<file path="config.mk">
export PLATFORM = ihp-sg13g2
export DESIGN_NAME = delay_arb
export DESIGN_NICKNAME = d
export VERILOG_FILES = /design/src/rtl/delay_arb_pkg.sv /design/src/rtl/rr_pick.sv /design/src/rtl/delay_arb.sv
export SDC_FILE = /design/constraint.sdc
export NUM_CORES = 1
export LEC_CHECK = 0
export CAP_MARGIN = 20
export CORE_MARGIN = 35
export CORE_UTILIZATION = 60
export CTS_BUF_LIST = sg13g2_buf_4 sg13g2_buf_8 sg13g2_buf_16
export DETAILED_ROUTE_END_ITERATION = 7
export DONT_BUFFER_PORTS = 1
export GPL_TIMING_DRIVEN = 1
export PLACE_DENSITY = 0.82
export SLEW_MARGIN = 20
export SYNTH_ARGS = -nofsm -noshare
export SYNTH_HDL_FRONTEND = slang
export SYNTH_SLANG_ARGS = --single-unit
</file>
<file path="constraint.sdc">
create_clock -name clk -period 1.5 [get_ports clk]
set_input_delay 0.225 -clock clk [delete_from_list [all_inputs] [get_ports clk]]
set_output_delay 0.225 -clock clk [all_outputs]
set_load 0.01 [all_outputs]
</file>
<file path="src/rtl/delay_arb_pkg.sv">
// Shared types and default sizing for the delay_arb block: FSM state
// encoding and the default requester count / counter width.
package delay_arb_pkg;

    localparam int NREQ_DEF  = 4;
    localparam int CBITS_DEF = 14;

    typedef enum logic [1:0] {
        IDLE = 2'd0,
        RUN  = 2'd1,
        DONE = 2'd2
    } state_t;

endpackage

</file>
<file path="src/rtl/rr_pick.sv">
// Combinational round-robin search: first set bit of req at or above ptr,
// wrapping modulo NREQ. Returns the winner as one-hot and as an index.
module rr_pick
    import delay_arb_pkg::*;
#(
    parameter int NREQ = NREQ_DEF,
    parameter int PW   = $clog2(NREQ)
) (
    input  logic [NREQ-1:0] req,
    input  logic [PW-1:0]   ptr,
    output logic [NREQ-1:0] winner,
    output logic [PW-1:0]   idx,
    output logic            valid
);

    function automatic logic [PW-1:0] wrap(input int v);
        return PW'(v % NREQ);
    endfunction

    // Scanning from the farthest candidate back toward ptr lets the nearest
    // requester overwrite the others, so no priority flag is needed.
    always_comb begin
        // NOTE: every output gets a value before the loop, so no path can
        // leave one unassigned and infer a latch.
        winner = '0;
        idx    = '0;
        valid  = 1'b0;
        for (int k = NREQ - 1; k >= 0; k--) begin
            if (req[wrap(int'(ptr) + k)]) begin
                winner                       = '0;
                winner[wrap(int'(ptr) + k)]  = 1'b1;
                idx                          = wrap(int'(ptr) + k);
                valid                        = 1'b1;
            end
        end
    end

endmodule

</file>
<file path="src/rtl/delay_arb.sv">
// Round-robin arbiter for one shared delay counter: the winner's length is
// latched, counted out, and completion signalled with a one-cycle done pulse.
// Define DELAY_ARB_ASSERT_EN to compile in the SVA property set.
module delay_arb
    import delay_arb_pkg::*;
#(
    parameter int NREQ  = NREQ_DEF,
    parameter int CBITS = CBITS_DEF
) (
    input  logic                  clk,
    input  logic                  rst_n,
    input  logic [NREQ-1:0]       req,
    input  logic [NREQ*CBITS-1:0] len,
    output logic [NREQ-1:0]       gnt,
    output logic [NREQ-1:0]       done,
    output logic                  busy,
    output logic [CBITS-1:0]      cnt
);

    localparam int PW = $clog2(NREQ);

    state_t                state, state_nx;
    logic [PW-1:0]         ptr, ptr_nx;
    logic [PW-1:0]         owner, owner_nx, owner_inc;
    logic [CBITS-1:0]      lat_len, lat_len_nx, cnt_nx;
    logic [NREQ-1:0]       gnt_nx, done_nx;
    logic [NREQ-1:0]       pick_onehot;
    logic [PW-1:0]         pick_idx;
    logic                  pick_valid;
    logic [NREQ*CBITS-1:0] len_sh;

    rr_pick #(.NREQ(NREQ), .PW(PW)) u_pick (
        .req    (req),
        .ptr    (ptr),
        .winner (pick_onehot),
        .idx    (pick_idx),
        .valid  (pick_valid)
    );

    assign len_sh    = len >> (int'(pick_idx) * CBITS);
    assign owner_inc = (owner == PW'(NREQ - 1)) ? '0 : owner + 1'b1;
    assign busy      = (state != IDLE);

    always_comb begin
        state_nx   = state;
        ptr_nx     = ptr;
        owner_nx   = owner;
        lat_len_nx = lat_len;
        cnt_nx     = cnt;
        gnt_nx     = gnt;
        done_nx    = done;
        case (state)
            IDLE: begin
                if (pick_valid) begin
                    owner_nx   = pick_idx;
                    lat_len_nx = len_sh[CBITS-1:0];
                    cnt_nx     = '0;
                    gnt_nx     = pick_onehot;
                    state_nx   = RUN;
                end
            end
            RUN: begin
                // Owner dropped its request: abandon quietly, no done pulse.
                if (!req[owner]) begin
                    gnt_nx   = '0;
                    ptr_nx   = owner_inc;
                    state_nx = IDLE;
                end else if (cnt == lat_len) begin
                    done_nx  = gnt;
                    gnt_nx   = '0;
                    state_nx = DONE;
                end else begin
                    cnt_nx = cnt + 1'b1;
                end
            end
            DONE: begin
                done_nx  = '0;
                ptr_nx   = owner_inc;
                state_nx = IDLE;
            end
            default: begin
                gnt_nx   = '0;
                done_nx  = '0;
                state_nx = IDLE;
            end
        endcase
    end

    always_ff @(posedge clk or negedge rst_n) begin
        if (!rst_n) begin
            state   <= IDLE;
            ptr     <= '0;
            owner   <= '0;
            lat_len <= '0;
            cnt     <= '0;
            gnt     <= '0;
            done    <= '0;
        end else begin
            // NOTE: non-blocking updates make every register see the values
            // from before this edge, independent of statement order.
            state   <= state_nx;
            ptr     <= ptr_nx;
            owner   <= owner_nx;
            lat_len <= lat_len_nx;
            cnt     <= cnt_nx;
            gnt     <= gnt_nx;
            done    <= done_nx;
        end
    end

`ifdef DELAY_ARB_ASSERT_EN
    a_gnt_onehot0: assert property (@(posedge clk) disable iff (!rst_n) $onehot0(gnt));
    a_done_onehot0: assert property (@(posedge clk) disable iff (!rst_n) $onehot0(done));
    a_no_overlap: assert property (@(posedge clk) disable iff (!rst_n) !(|gnt && |done));

    for (genvar i = 0; i < NREQ; i++) begin : g_req_props
        a_done_after_gnt: assert property (@(posedge clk) disable iff (!rst_n)
            done[i] |-> $past(gnt[i]));
        p_live: assert property (@(posedge clk) disable iff (!rst_n)
            (s_eventually always req[i]) implies (s_eventually done[i]));
    end
`endif

endmodule

</file>
==> results of run 1 <==
[cell usage in the layout, fill, tap and decap left out, types with 2 or more instances in the layout]
cell      count
nand3_1      12
xor2_1       16
or2_1         2
nor2b_1       6
and4_2        2
nor2_1       30
nand2_1      35
or3_1         4
nand4_1      62
and4_1        2
nor4_1        3
a21oi_1      15
a21o_1       23
dfrbpq_1     42
nor4_2        2
buf_1        55
and2_1       19
nor3_1        5
o21ai_1      23
nand3b_1      5
a221oi_1     15
and3_1        5
inv_1        21
mux2_1        8
buf_4         9
nand2b_1      6
[power by group through the flow]
stage          Sequential [uW]  Combinational, uW  Clock [uW]
5_1_grt                   2200               1640         552
3_5_place_dp              2190               1450           0
2_1_floorplan             2100               1280           0
3_3_place_gp              2180               1390           0
6_report                  2170               1510         493
4_1_cts                   2170               1460         507
[cell usage after synthesis, drive strengths merged]
cell type / number / area [um^2]
mux4: 1 / 38.1
mux2: 8 / 145
o21ai: 23 / 209
or2: 2 / 18.1
a22oi: 1 / 10.8
nand2: 36 / 265
or3: 4 / 50.8
dfrbpq: 42 / 2060
xor2: 16 / 232
nand2b: 6 / 54.4
and2: 19 / 172
a21o: 23 / 292
buf: 50 / 568
nand3: 12 / 109
nor2: 31 / 229
a221oi: 15 / 218
nor3: 5 / 45.4
and4: 4 / 58.1
nor2b: 6 / 54.4
a21oi: 16 / 151
nand4: 62 / 675
inv: 16 / 88.9
nor4: 5 / 65.3
nand3b: 5 / 63.5
and3: 5 / 63.5
[cell type report]
cell class,count,area share
flip-flops and latches,42,0.346
multi-input cells,305,0.543
clock buffers,9,0.0220
repair buffers,56,0.0686
inverters,16,0.0149
clock inverters,6,0.00549
[kinds of logic after synthesis]
family          count (synthesis)  share of synthesized area
buf+inv                        66                      0.111
xor+xnor                       16                     0.0391
compound gates                 78                      0.148
simple gates                  202                      0.324
flops                          42                      0.347
mux                             9                     0.0309
[through the flow]
stage / hold WS [ns] / power (uW) / instances
after floorplan: 0.303 / 3380 / 413
after global placement: 0.322 / 3570 / 419
after detailed placement: 0.327 / 3640 / 419
after CTS: 0.105 / 4140 / 434
after global routing: 0.0854 / 4390 / 434
final: 0.0944 / 4170 / 434
[per-layer routing]
metal,vias to the layer above,track usage
Metal3,168,0.118
Metal2,1547,0.157
Metal1,1564,-
Metal5,-,0
Metal4,2,0.000461
[flip-flops by register name, summed over array words and instances (netlist names)]
name and flops:
state 2, done 4, owner 2, lat_len 14
ptr 2, cnt 14, gnt 4
[path summary, 6_finish.rpt]
path | startpoint | to | cells past startpoint
setup reg to reg | ptr[1]$_DFFE_PN0P_ | lat_len[2]$_DFFE_PN0P_ | 6
hold / removal | rst_n | cnt[13]$_DFFE_PN0P_ | 0
max in group asynchronous | rst_n | gnt[1]$_DFFE_PN0P_ | 0
min in group clk | req[2] | gnt[2]$_DFFE_PN0P_ | 2
hold reg to reg | lat_len[0]$_DFFE_PN0P_ | lat_len[0]$_DFFE_PN0P_ | 2
setup / recovery | ptr[1]$_DFFE_PN0P_ | lat_len[2]$_DFFE_PN0P_ | 6
==> results_dict.tcl, run 1 <==
set metrics [dict create \
    outcome "finished, final reports clean" \
    endpoint_kind "flop" \
    ys_ff_latch 42 \
    fanout_violations 0 \
    max_clock_freq_ghz 0.703 \
    placed_area_um2 5770 \
    htreeDepth 3 \
    dr.first_iter.drc_count 329 \
    cts_buffer_depth 2 \
    ys_types 33 \
    tap_cells 0 \
    ys_seq_area_frac 0.347 \
    finalSetupViolCount 0 \
    cts_setup_buffers 0 \
    grt_max_degree 43 \
    highest_layer "Metal5" \
    slew_headroom 0.907 \
    multiInputGateArea_um2 3230 \
    vias_per_cell 7.56 \
    ant_nets 0 \
    clock_skew_ns 0.00752 \
    grt_usage 0.0680 \
    stdcell_area_um2 5950 \
    seq_area_um2 2060 \
    clkTransAtPathRegs_ns 0.05 \
    worstPathArrival_ns 1.53 \
    power_frac_comb 0.361 \
    n_fill_cell 508 \
    die_y_um 169 \
    die_width_um 169 \
    coreArea_um2 9390 \
    netlist_instances 413 \
    globalRouteOverflowTotal 0 \
    critPathTopFamily "simple AND/OR/NAND/NOR gates" \
    vias 3281 \
    final.min_clock_period_ns 1.42 \
    ctsHoldBuffers 0 \
    wl_metal3_um 7360 \
    power_density_nw_per_um2 701 \
    startpoint_type "flop" \
    ir_drop_v 0.00770 \
    critical_path_class "reg -> reg" \
    fin_ws_ns 0.0771 \
    dpl.hpwl_um 11900 \
    yosysWarningCount 1 \
    tightest_slew_ns 0.233 \
    drtPass1Iterations 5 \
    crit_chain "mux2_1 -> nand2b_1 -> and3_1 -> buf_1 -> nand4_1 -> nand4_1" \
    initial_core_util 0.632 \
    cp_num_buf_inv 1 \
    finalCoreUtilization 0.634 \
    dieArea_um2 28700 \
    grt_pass1_wl_um 21800 \
    io_buffers 0 \
    drt-metal2-wl_um 6520 \
    max_stage_delay_ns 0.25 \
    wl_metal4_um 791 \
    cap_violations 0 \
    hold_class "in -> async" \
    power.switching_uw 1380 \
    slowest_stage "mux2_1" \
    drcViolationCount 0 \
    cp.required_ns 1.60 \
    syn-num-nets 475 \
    setup_tns_ns 0 \
    drive_gt1_frac 0.0415 \
    io_pins 85 \
    clock_latency_ns 0.23 \
    diodes 0 \
    worst-r2r-setup-slack_ns 0.08 \
    pre_cts_ws_ns 0.0798 \
    antenna_found_initial 0 \
    wl_um 14700 \
    cp_max_fo 8 \
    cts_tree "built" \
    p_seq_frac 0.521 \
    clock-sinks 42 \
    syn-mean-instance-area_um2 14.4 \
    fin_crit_sh 0.949 \
    grt_pass1_vias 3101 \
    hold_viol 0 \
    wl_per_cell_um 33.8 \
    cts_buffers 9 \
    cts_resized 0 \
    switching_share 0.332 \
    p_int_uw 2790 \
    final_max_slew_viol_count 0 \
    rows 25 \
    p_clk_frac 0.118 \
    syn_to_final_growth_pct 0.306 \
    cts_root_buffer "buf_4" \
    fin_nets 492 \
    p_leak_uw 0.236 \
    place_congestion 0.583 \
    cp_common_cell "nand4_1" \
    syn_area_um2 5930 \
]
No activity file was read; power rests on OpenSTA's default activity.
==> run 2, diff against run 1 <==
==> constraint.sdc (replaced) <==
create_clock -name clk -period 1.5 [get_ports clk]
set_input_delay 0.45 -clock clk [delete_from_list [all_inputs] [get_ports clk]]
set_output_delay 0.45 -clock clk [all_outputs]
set_load 0.01 [all_outputs]
==> results_dict.tcl, run 2 (synthesis gave the netlist of run 1 again) <==
set metrics [dict create \
    globalRouteOverflowTotal 0 \
    outcome "finished, final reports clean" \
    wl_um 14100 \
    finalSetupViolCount 0 \
    vias_per_cell 7.21 \
    ant_nets 0 \
    worstPathArrival_ns 1.48 \
    slew_headroom 0.902 \
    coreArea_um2 9390 \
    cts_buffer_depth 2 \
    wl_per_cell_um 32.2 \
    cap_violations 0 \
    drive_gt1_frac 0.0594 \
    startpoint_type "flop" \
    wl_metal4_um 652 \
    drt-metal2-wl_um 6420 \
    diodes 0 \
    ir_drop_v 0.00599 \
    cts_root_buffer "buf_4" \
    fin_nets 496 \
    tap_cells 0 \
    antenna_found_initial 0 \
    drcViolationCount 0 \
    drtPass1Iterations 5 \
    cts_buffers 9 \
    total_power_uw 4150 \
    ctsHoldBuffers 0 \
    hold_class "in -> async" \
    die_y_um 169 \
    die_width_um 169 \
    io_pins 85 \
    syn_to_final_growth_pct 0.887 \
    place_congestion 0.580 \
    top_regs "cnt: 14 flops, lat_len: 14 flops" \
    clock_skew_ns 0.00523 \
    grt_pass1_vias 2985 \
    grt_pass1_wl_um 21100 \
    cp.required_ns 1.60 \
    vias 3156 \
    clock_latency_ns 0.23 \
    hold_viol 0 \
    final_max_slew_viol_count 0 \
    layout_commonest_cell "nand4_1" \
    grt_max_degree 43 \
    clock-sinks 42 \
    rows 25 \
    cts_tree "built" \
    critical_path.startpoint "state[0]$_DFFE_PN0P_" \
    power_density_nw_per_um2 693 \
    endpoint_kind "flop" \
    final_cell_mix "nand4_1 (62), buf_1 (50), dfrbpq_1 (42)" \
    dpl.hpwl_um 11700 \
    cts_setup_buffers 0 \
    initial_core_util 0.632 \
    critical_path_class "reg -> reg" \
    fin_crit_sh 0.919 \
    setup_tns_ns 0 \
    fanout_violations 0 \
    final.min_clock_period_ns 1.38 \
    r2r-start "state[0]$_DFFE_PN0P_" \
    max_clock_freq_ghz 0.726 \
    wl_metal3_um 6960 \
    tightest_slew_ns 0.245 \
    dieArea_um2 28700 \
    p_leak_uw 0.240 \
    clkTransAtPathRegs_ns 0.04 \
    grt_usage 0.0653 \
    dr.first_iter.drc_count 378 \
    io_buffers 0 \
    rsz0062_at_grt "no" \
    htreeDepth 3 \
    cp_max_fo 8 \
]
## run 2: routing by layer
| layer | vias up | track usage | share of wire |
|---|---|---|---|
| Metal3 | 136 | 0.114 | 0.49 |
| Metal1 | 1567 | - | - |
| Metal2 | 1449 | 0.151 | 0.46 |
| Metal4 | 4 | 0 | 0.046 |
| Metal5 | - | 0 | 0.0040 |
## run 2: critical path: stages (launching register included)
cell and delay, ns:
dfrbpq_1 0.24, nor2_1 0.16, inv_2 0.09, nor2_1 0.10, buf_2 0.15, buf_2 0.11, buf_1 0.15, nand4_1 0.18
nand4_1 0.08
## run 2: metrics by stage
stage	util	instance area (um^2)	setup slack (ns)	instances	hold WS, ns
CTS	0.637	5980	0.0211	438	0.333
global route	0.637	5990	0.0164	438	0.316
finish	0.637	5990	0.122	438	0.325
detailed placement	0.620	5820	0.0221	423	0.332
global placement	0.618	5800	0.0953	421	0.323
floorplan	-	5930	0.0854	413	0.303
## run 2: power by group
group | switching (uW) | internal (uW)
clock | 258 | 232
sequential | 190 | 1970
combinational | 887 | 609
total | 1340 | 2810
## run 2: layout make-up
| cell class | count | area, um^2 |
|---|---|---|
| fill | 485 | 3400 |
| inverter | 16 | 90.7 |
| clock buffer | 9 | 131 |
| timing repair buffer | 60 | 454 |
| clock inverter | 6 | 32.7 |
| sequential | 42 | 2060 |
| multi-input combinational | 305 | 3220 |
## run 2: worst paths after layout
check / slack [ns] / to / cells after the start
min reg2reg: 0.34 / lat_len[0]$_DFFE_PN0P_ / 2
min in group clk: 0.33 / gnt[2]$_DFFE_PN0P_ / 2
max in group asynchronous: 1.14 / done[2]$_DFFE_PN0P_ / 0
max reg2reg: 0.12 / lat_len[12]$_DFFE_PN0P_ / 8
min: 0.33 / lat_len[3]$_DFFE_PN0P_ / 0
max: 0.12 / lat_len[12]$_DFFE_PN0P_ / 8
## run 2: timing repair
item	4_1_cts	5_1_grt
endpoints found under the hold margin	0	0
setup endpoints to repair	0	7
gates resized for setup	0	3
==> run 3, diff against run 2 <==
--- a/config.mk
+++ b/config.mk
@@ -5,6 +5,7 @@
 export SDC_FILE = /design/constraint.sdc
 export NUM_CORES = 1
 export LEC_CHECK = 0
+export ABC_AREA = 1
 export CAP_MARGIN = 20
 export CORE_MARGIN = 35
 export CORE_UTILIZATION = 60
==> results_dict.tcl, run 3 <==
set metrics [dict create \
    outcome "finished, final reports clean" \
    finalSetupViolCount 0 \
    fin_nets 513 \
    tap_cells 0 \
    max_stage_delay_ns 0.25 \
    diodes 0 \
    place_congestion 0.565 \
    regToRegEndpoint "lat_len[7]$_DFFE_PN0P_" \
    syn_area_um2 5600 \
    n_fill_cell 448 \
    initial_core_util 0.640 \
    ys_ff_latch 42 \
    tightest_slew_ns 0.220 \
    cp_max_fo 8 \
    ys_top_cells_by_area "dfrbpq_1 (37%), nand2b_2 (12%), nand2_1 (11%)" \
    cts_root_buffer "buf_4" \
    yosysWarningCount 1 \
    power_density_nw_per_um2 961 \
    clock_skew_ns 0.00555 \
    io_buffers 0 \
    cts_buffer_depth 2 \
    drcViolationCount 0 \
    clock-sinks 42 \
    worstPathArrival_ns 1.51 \
    slew_headroom 0.912 \
    drtPass1Iterations 4 \
    hold_class "in -> async" \
    synth_top_area_frac 0.367 \
    grt_pass1_vias 2811 \
    top_regs "cnt: 14 flops, lat_len: 14 flops" \
    grt_pass1_wl_um 19000 \
    final.min_clock_period_ns 1.40 \
    io_pins 85 \
    dr.first_iter.drc_count 157 \
    crit_chain "buf_2 -> nand3_1 -> nand2_2 -> nor2_2 -> nand2_2 -> nand3_1 -> nand2_2 -> buf_8 -> buf_4 -> nor2_2 -> nand3b_1 -> nand3_1" \
    antenna_found_initial 0 \
    fin_crit_sh 0.933 \
    ys_seq_area_frac 0.367 \
    vias_per_cell 5.97 \
    yosysMostFrequentCell "nand2_1" \
    wl_um 12400 \
    ys.flop_type "dfrbpq_1" \
    globalRouteOverflowTotal 0 \
    critical_path_class "reg -> reg" \
    hold_viol 0 \
    clock_latency_ns 0.23 \
    syn_to_final_growth_pct 6.70 \
    htreeDepth 3 \
    synthTopCellsByCount "nand2_1 (85), nand3_1 (58), nand2b_2 (45)" \
    slowest_stage "dfrbpq_2" \
    fin_ws_ns 0.100 \
    dpl.hpwl_um 10400 \
    ys_types 29 \
    die_y_um 167 \
    p_leak_uw 0.206 \
    fanout_violations 0 \
    drive_gt1_frac 0.218 \
    critical_path.startpoint "ptr[0]$_DFFE_PN0P_" \
    r2r-start "ptr[0]$_DFFE_PN0P_" \
    wl_metal3_um 5910 \
    cp-endpoint "lat_len[7]$_DFFE_PN0P_" \
    syn-num-nets 479 \
    grt_max_degree 43 \
    endpoint_kind "flop" \
    cap_violations 0 \
    clkTransAtPathRegs_ns 0.05 \
    cts_buffers 9 \
    dieArea_um2 27800 \
    yosysTopAreaCell "dfrbpq_1" \
    pre_cts_ws_ns -0.00208 \
    ant_nets 0 \
    vias 2718 \
    die_width_um 167 \
    r2r_cells 12 \
    syn-mean-instance-area_um2 13.4 \
    layout_commonest_cell "nand2_1" \
    final_cell_mix "nand2_1 (83), nand3_1 (58), nand2b_2 (45)" \
    ir_drop_v 0.0159 \
    cp.required_ns 1.61 \
    max_clock_freq_ghz 0.714 \
    cts_tree "built" \
    netlist_instances 417 \
    startpoint_type "flop" \
    wl_per_cell_um 27.2 \
    ctsHoldBuffers 0 \
    grt_usage 0.0604 \
    total_power_uw 5750 \
    drt-metal2-wl_um 6220 \
    wl_metal4_um 261 \
    final_max_slew_viol_count 0 \
    worst-r2r-setup-slack_ns 0.10 \
    coreArea_um2 8750 \
    rsz0062_at_grt "no" \
    rows 24 \
]
run 3: cell types whose count changed in the layout (fill, tap and decap cells not counted), sizes merged, moves of 6 or more:
cell    before  now
inv         22   46
nand2       36   93
xor2        16   10
and2        19    2
mux2         8    0
a21o        23    1
nor2        31   39
buf         69   45
nand2b       6   55
nand4       62    1
nand3       12   58
a221oi      15    0
run 3: routing by layer:
layer,GRT usage,share of wire,vias up
Metal1,-,-,1441
Metal2,0.143,0.50,1215
Metal3,0.103,0.48,62
Metal4,0,0.021,0
Metal5,0,0,-
run 3: through the flow:
stage | TNS, ns | hold slack (ns) | std cells | area [um^2] | util
2_1_floorplan | 0 | 0.280 | 417 | 5600 | -
3_3_place_gp | 0 | 0.300 | 439 | 5800 | 0.662
3_5_place_dp | -0.00208 | 0.303 | 439 | 5800 | 0.662
4_1_cts | 0 | 0.317 | 454 | 5960 | 0.681
5_1_grt | 0 | 0.315 | 455 | 5980 | 0.683
6_report | 0 | 0.317 | 455 | 5980 | 0.683
run 3: kinds of logic (layout without fill, tap and decap cells):
| family | after synthesis | after routing | share of synthesized area |
|---|---|---|---|
| flops | 42 | 42 | 0.367 |
| xor+xnor | 11 | 11 | 0.0285 |
| compound gates | 45 | 45 | 0.0745 |
| simple gates | 266 | 266 | 0.450 |
| buf+inv | 53 | 91 | 0.0796 |
run 3: how the worst min path moves through the flow:
stage	endpoint	depth (start not counted)	slack, ns	from
after global routing	lat_len[10]$_DFFE_PN0P_	0	0.32	rst_n
after global placement	lat_len[12]$_DFFE_PN0P_	2	0.30	lat_len[12]$_DFFE_PN0P_
after detailed placement	lat_len[12]$_DFFE_PN0P_	2	0.30	lat_len[12]$_DFFE_PN0P_
after floorplan	lat_len[12]$_DFFE_PN0P_	2	0.28	lat_len[12]$_DFFE_PN0P_
after CTS	lat_len[12]$_DFFE_PN0P_	2	0.32	lat_len[12]$_DFFE_PN0P_
final	cnt[7]$_DFFE_PN0P_	0	0.32	rst_n
run 3: where the power goes:
part	switching (uW)	internal [uW]
Sequential	252	2100
Clock	257	232
Combinational	1630	1280
run 3: layout make-up:
class / count / area (um^2) / share of cell area
clock buffer: 9 / 131 / 0.0218
clock inverter: 6 / 32.7 / 0.00546
inverter: 40 / 230 / 0.0385
multi-input combinational: 322 / 3110 / 0.520
sequential: 42 / 2060 / 0.345
timing repair buffer: 36 / 415 / 0.0695
run 3: worst max-delay path, delay by kind of cell (launching register included):
kind / cells / cell delay (ns)
AND/OR/NAND/NOR: 9 / 0.68
flip-flops: 1 / 0.25
buffers and inverters: 3 / 0.36
run 3: what timing repair did:
item / 4_1_cts / 5_1_grt
setup buffers: 0 / 1
endpoints found under the setup margin: 0 / 26
gates resized for setup: 0 / 5
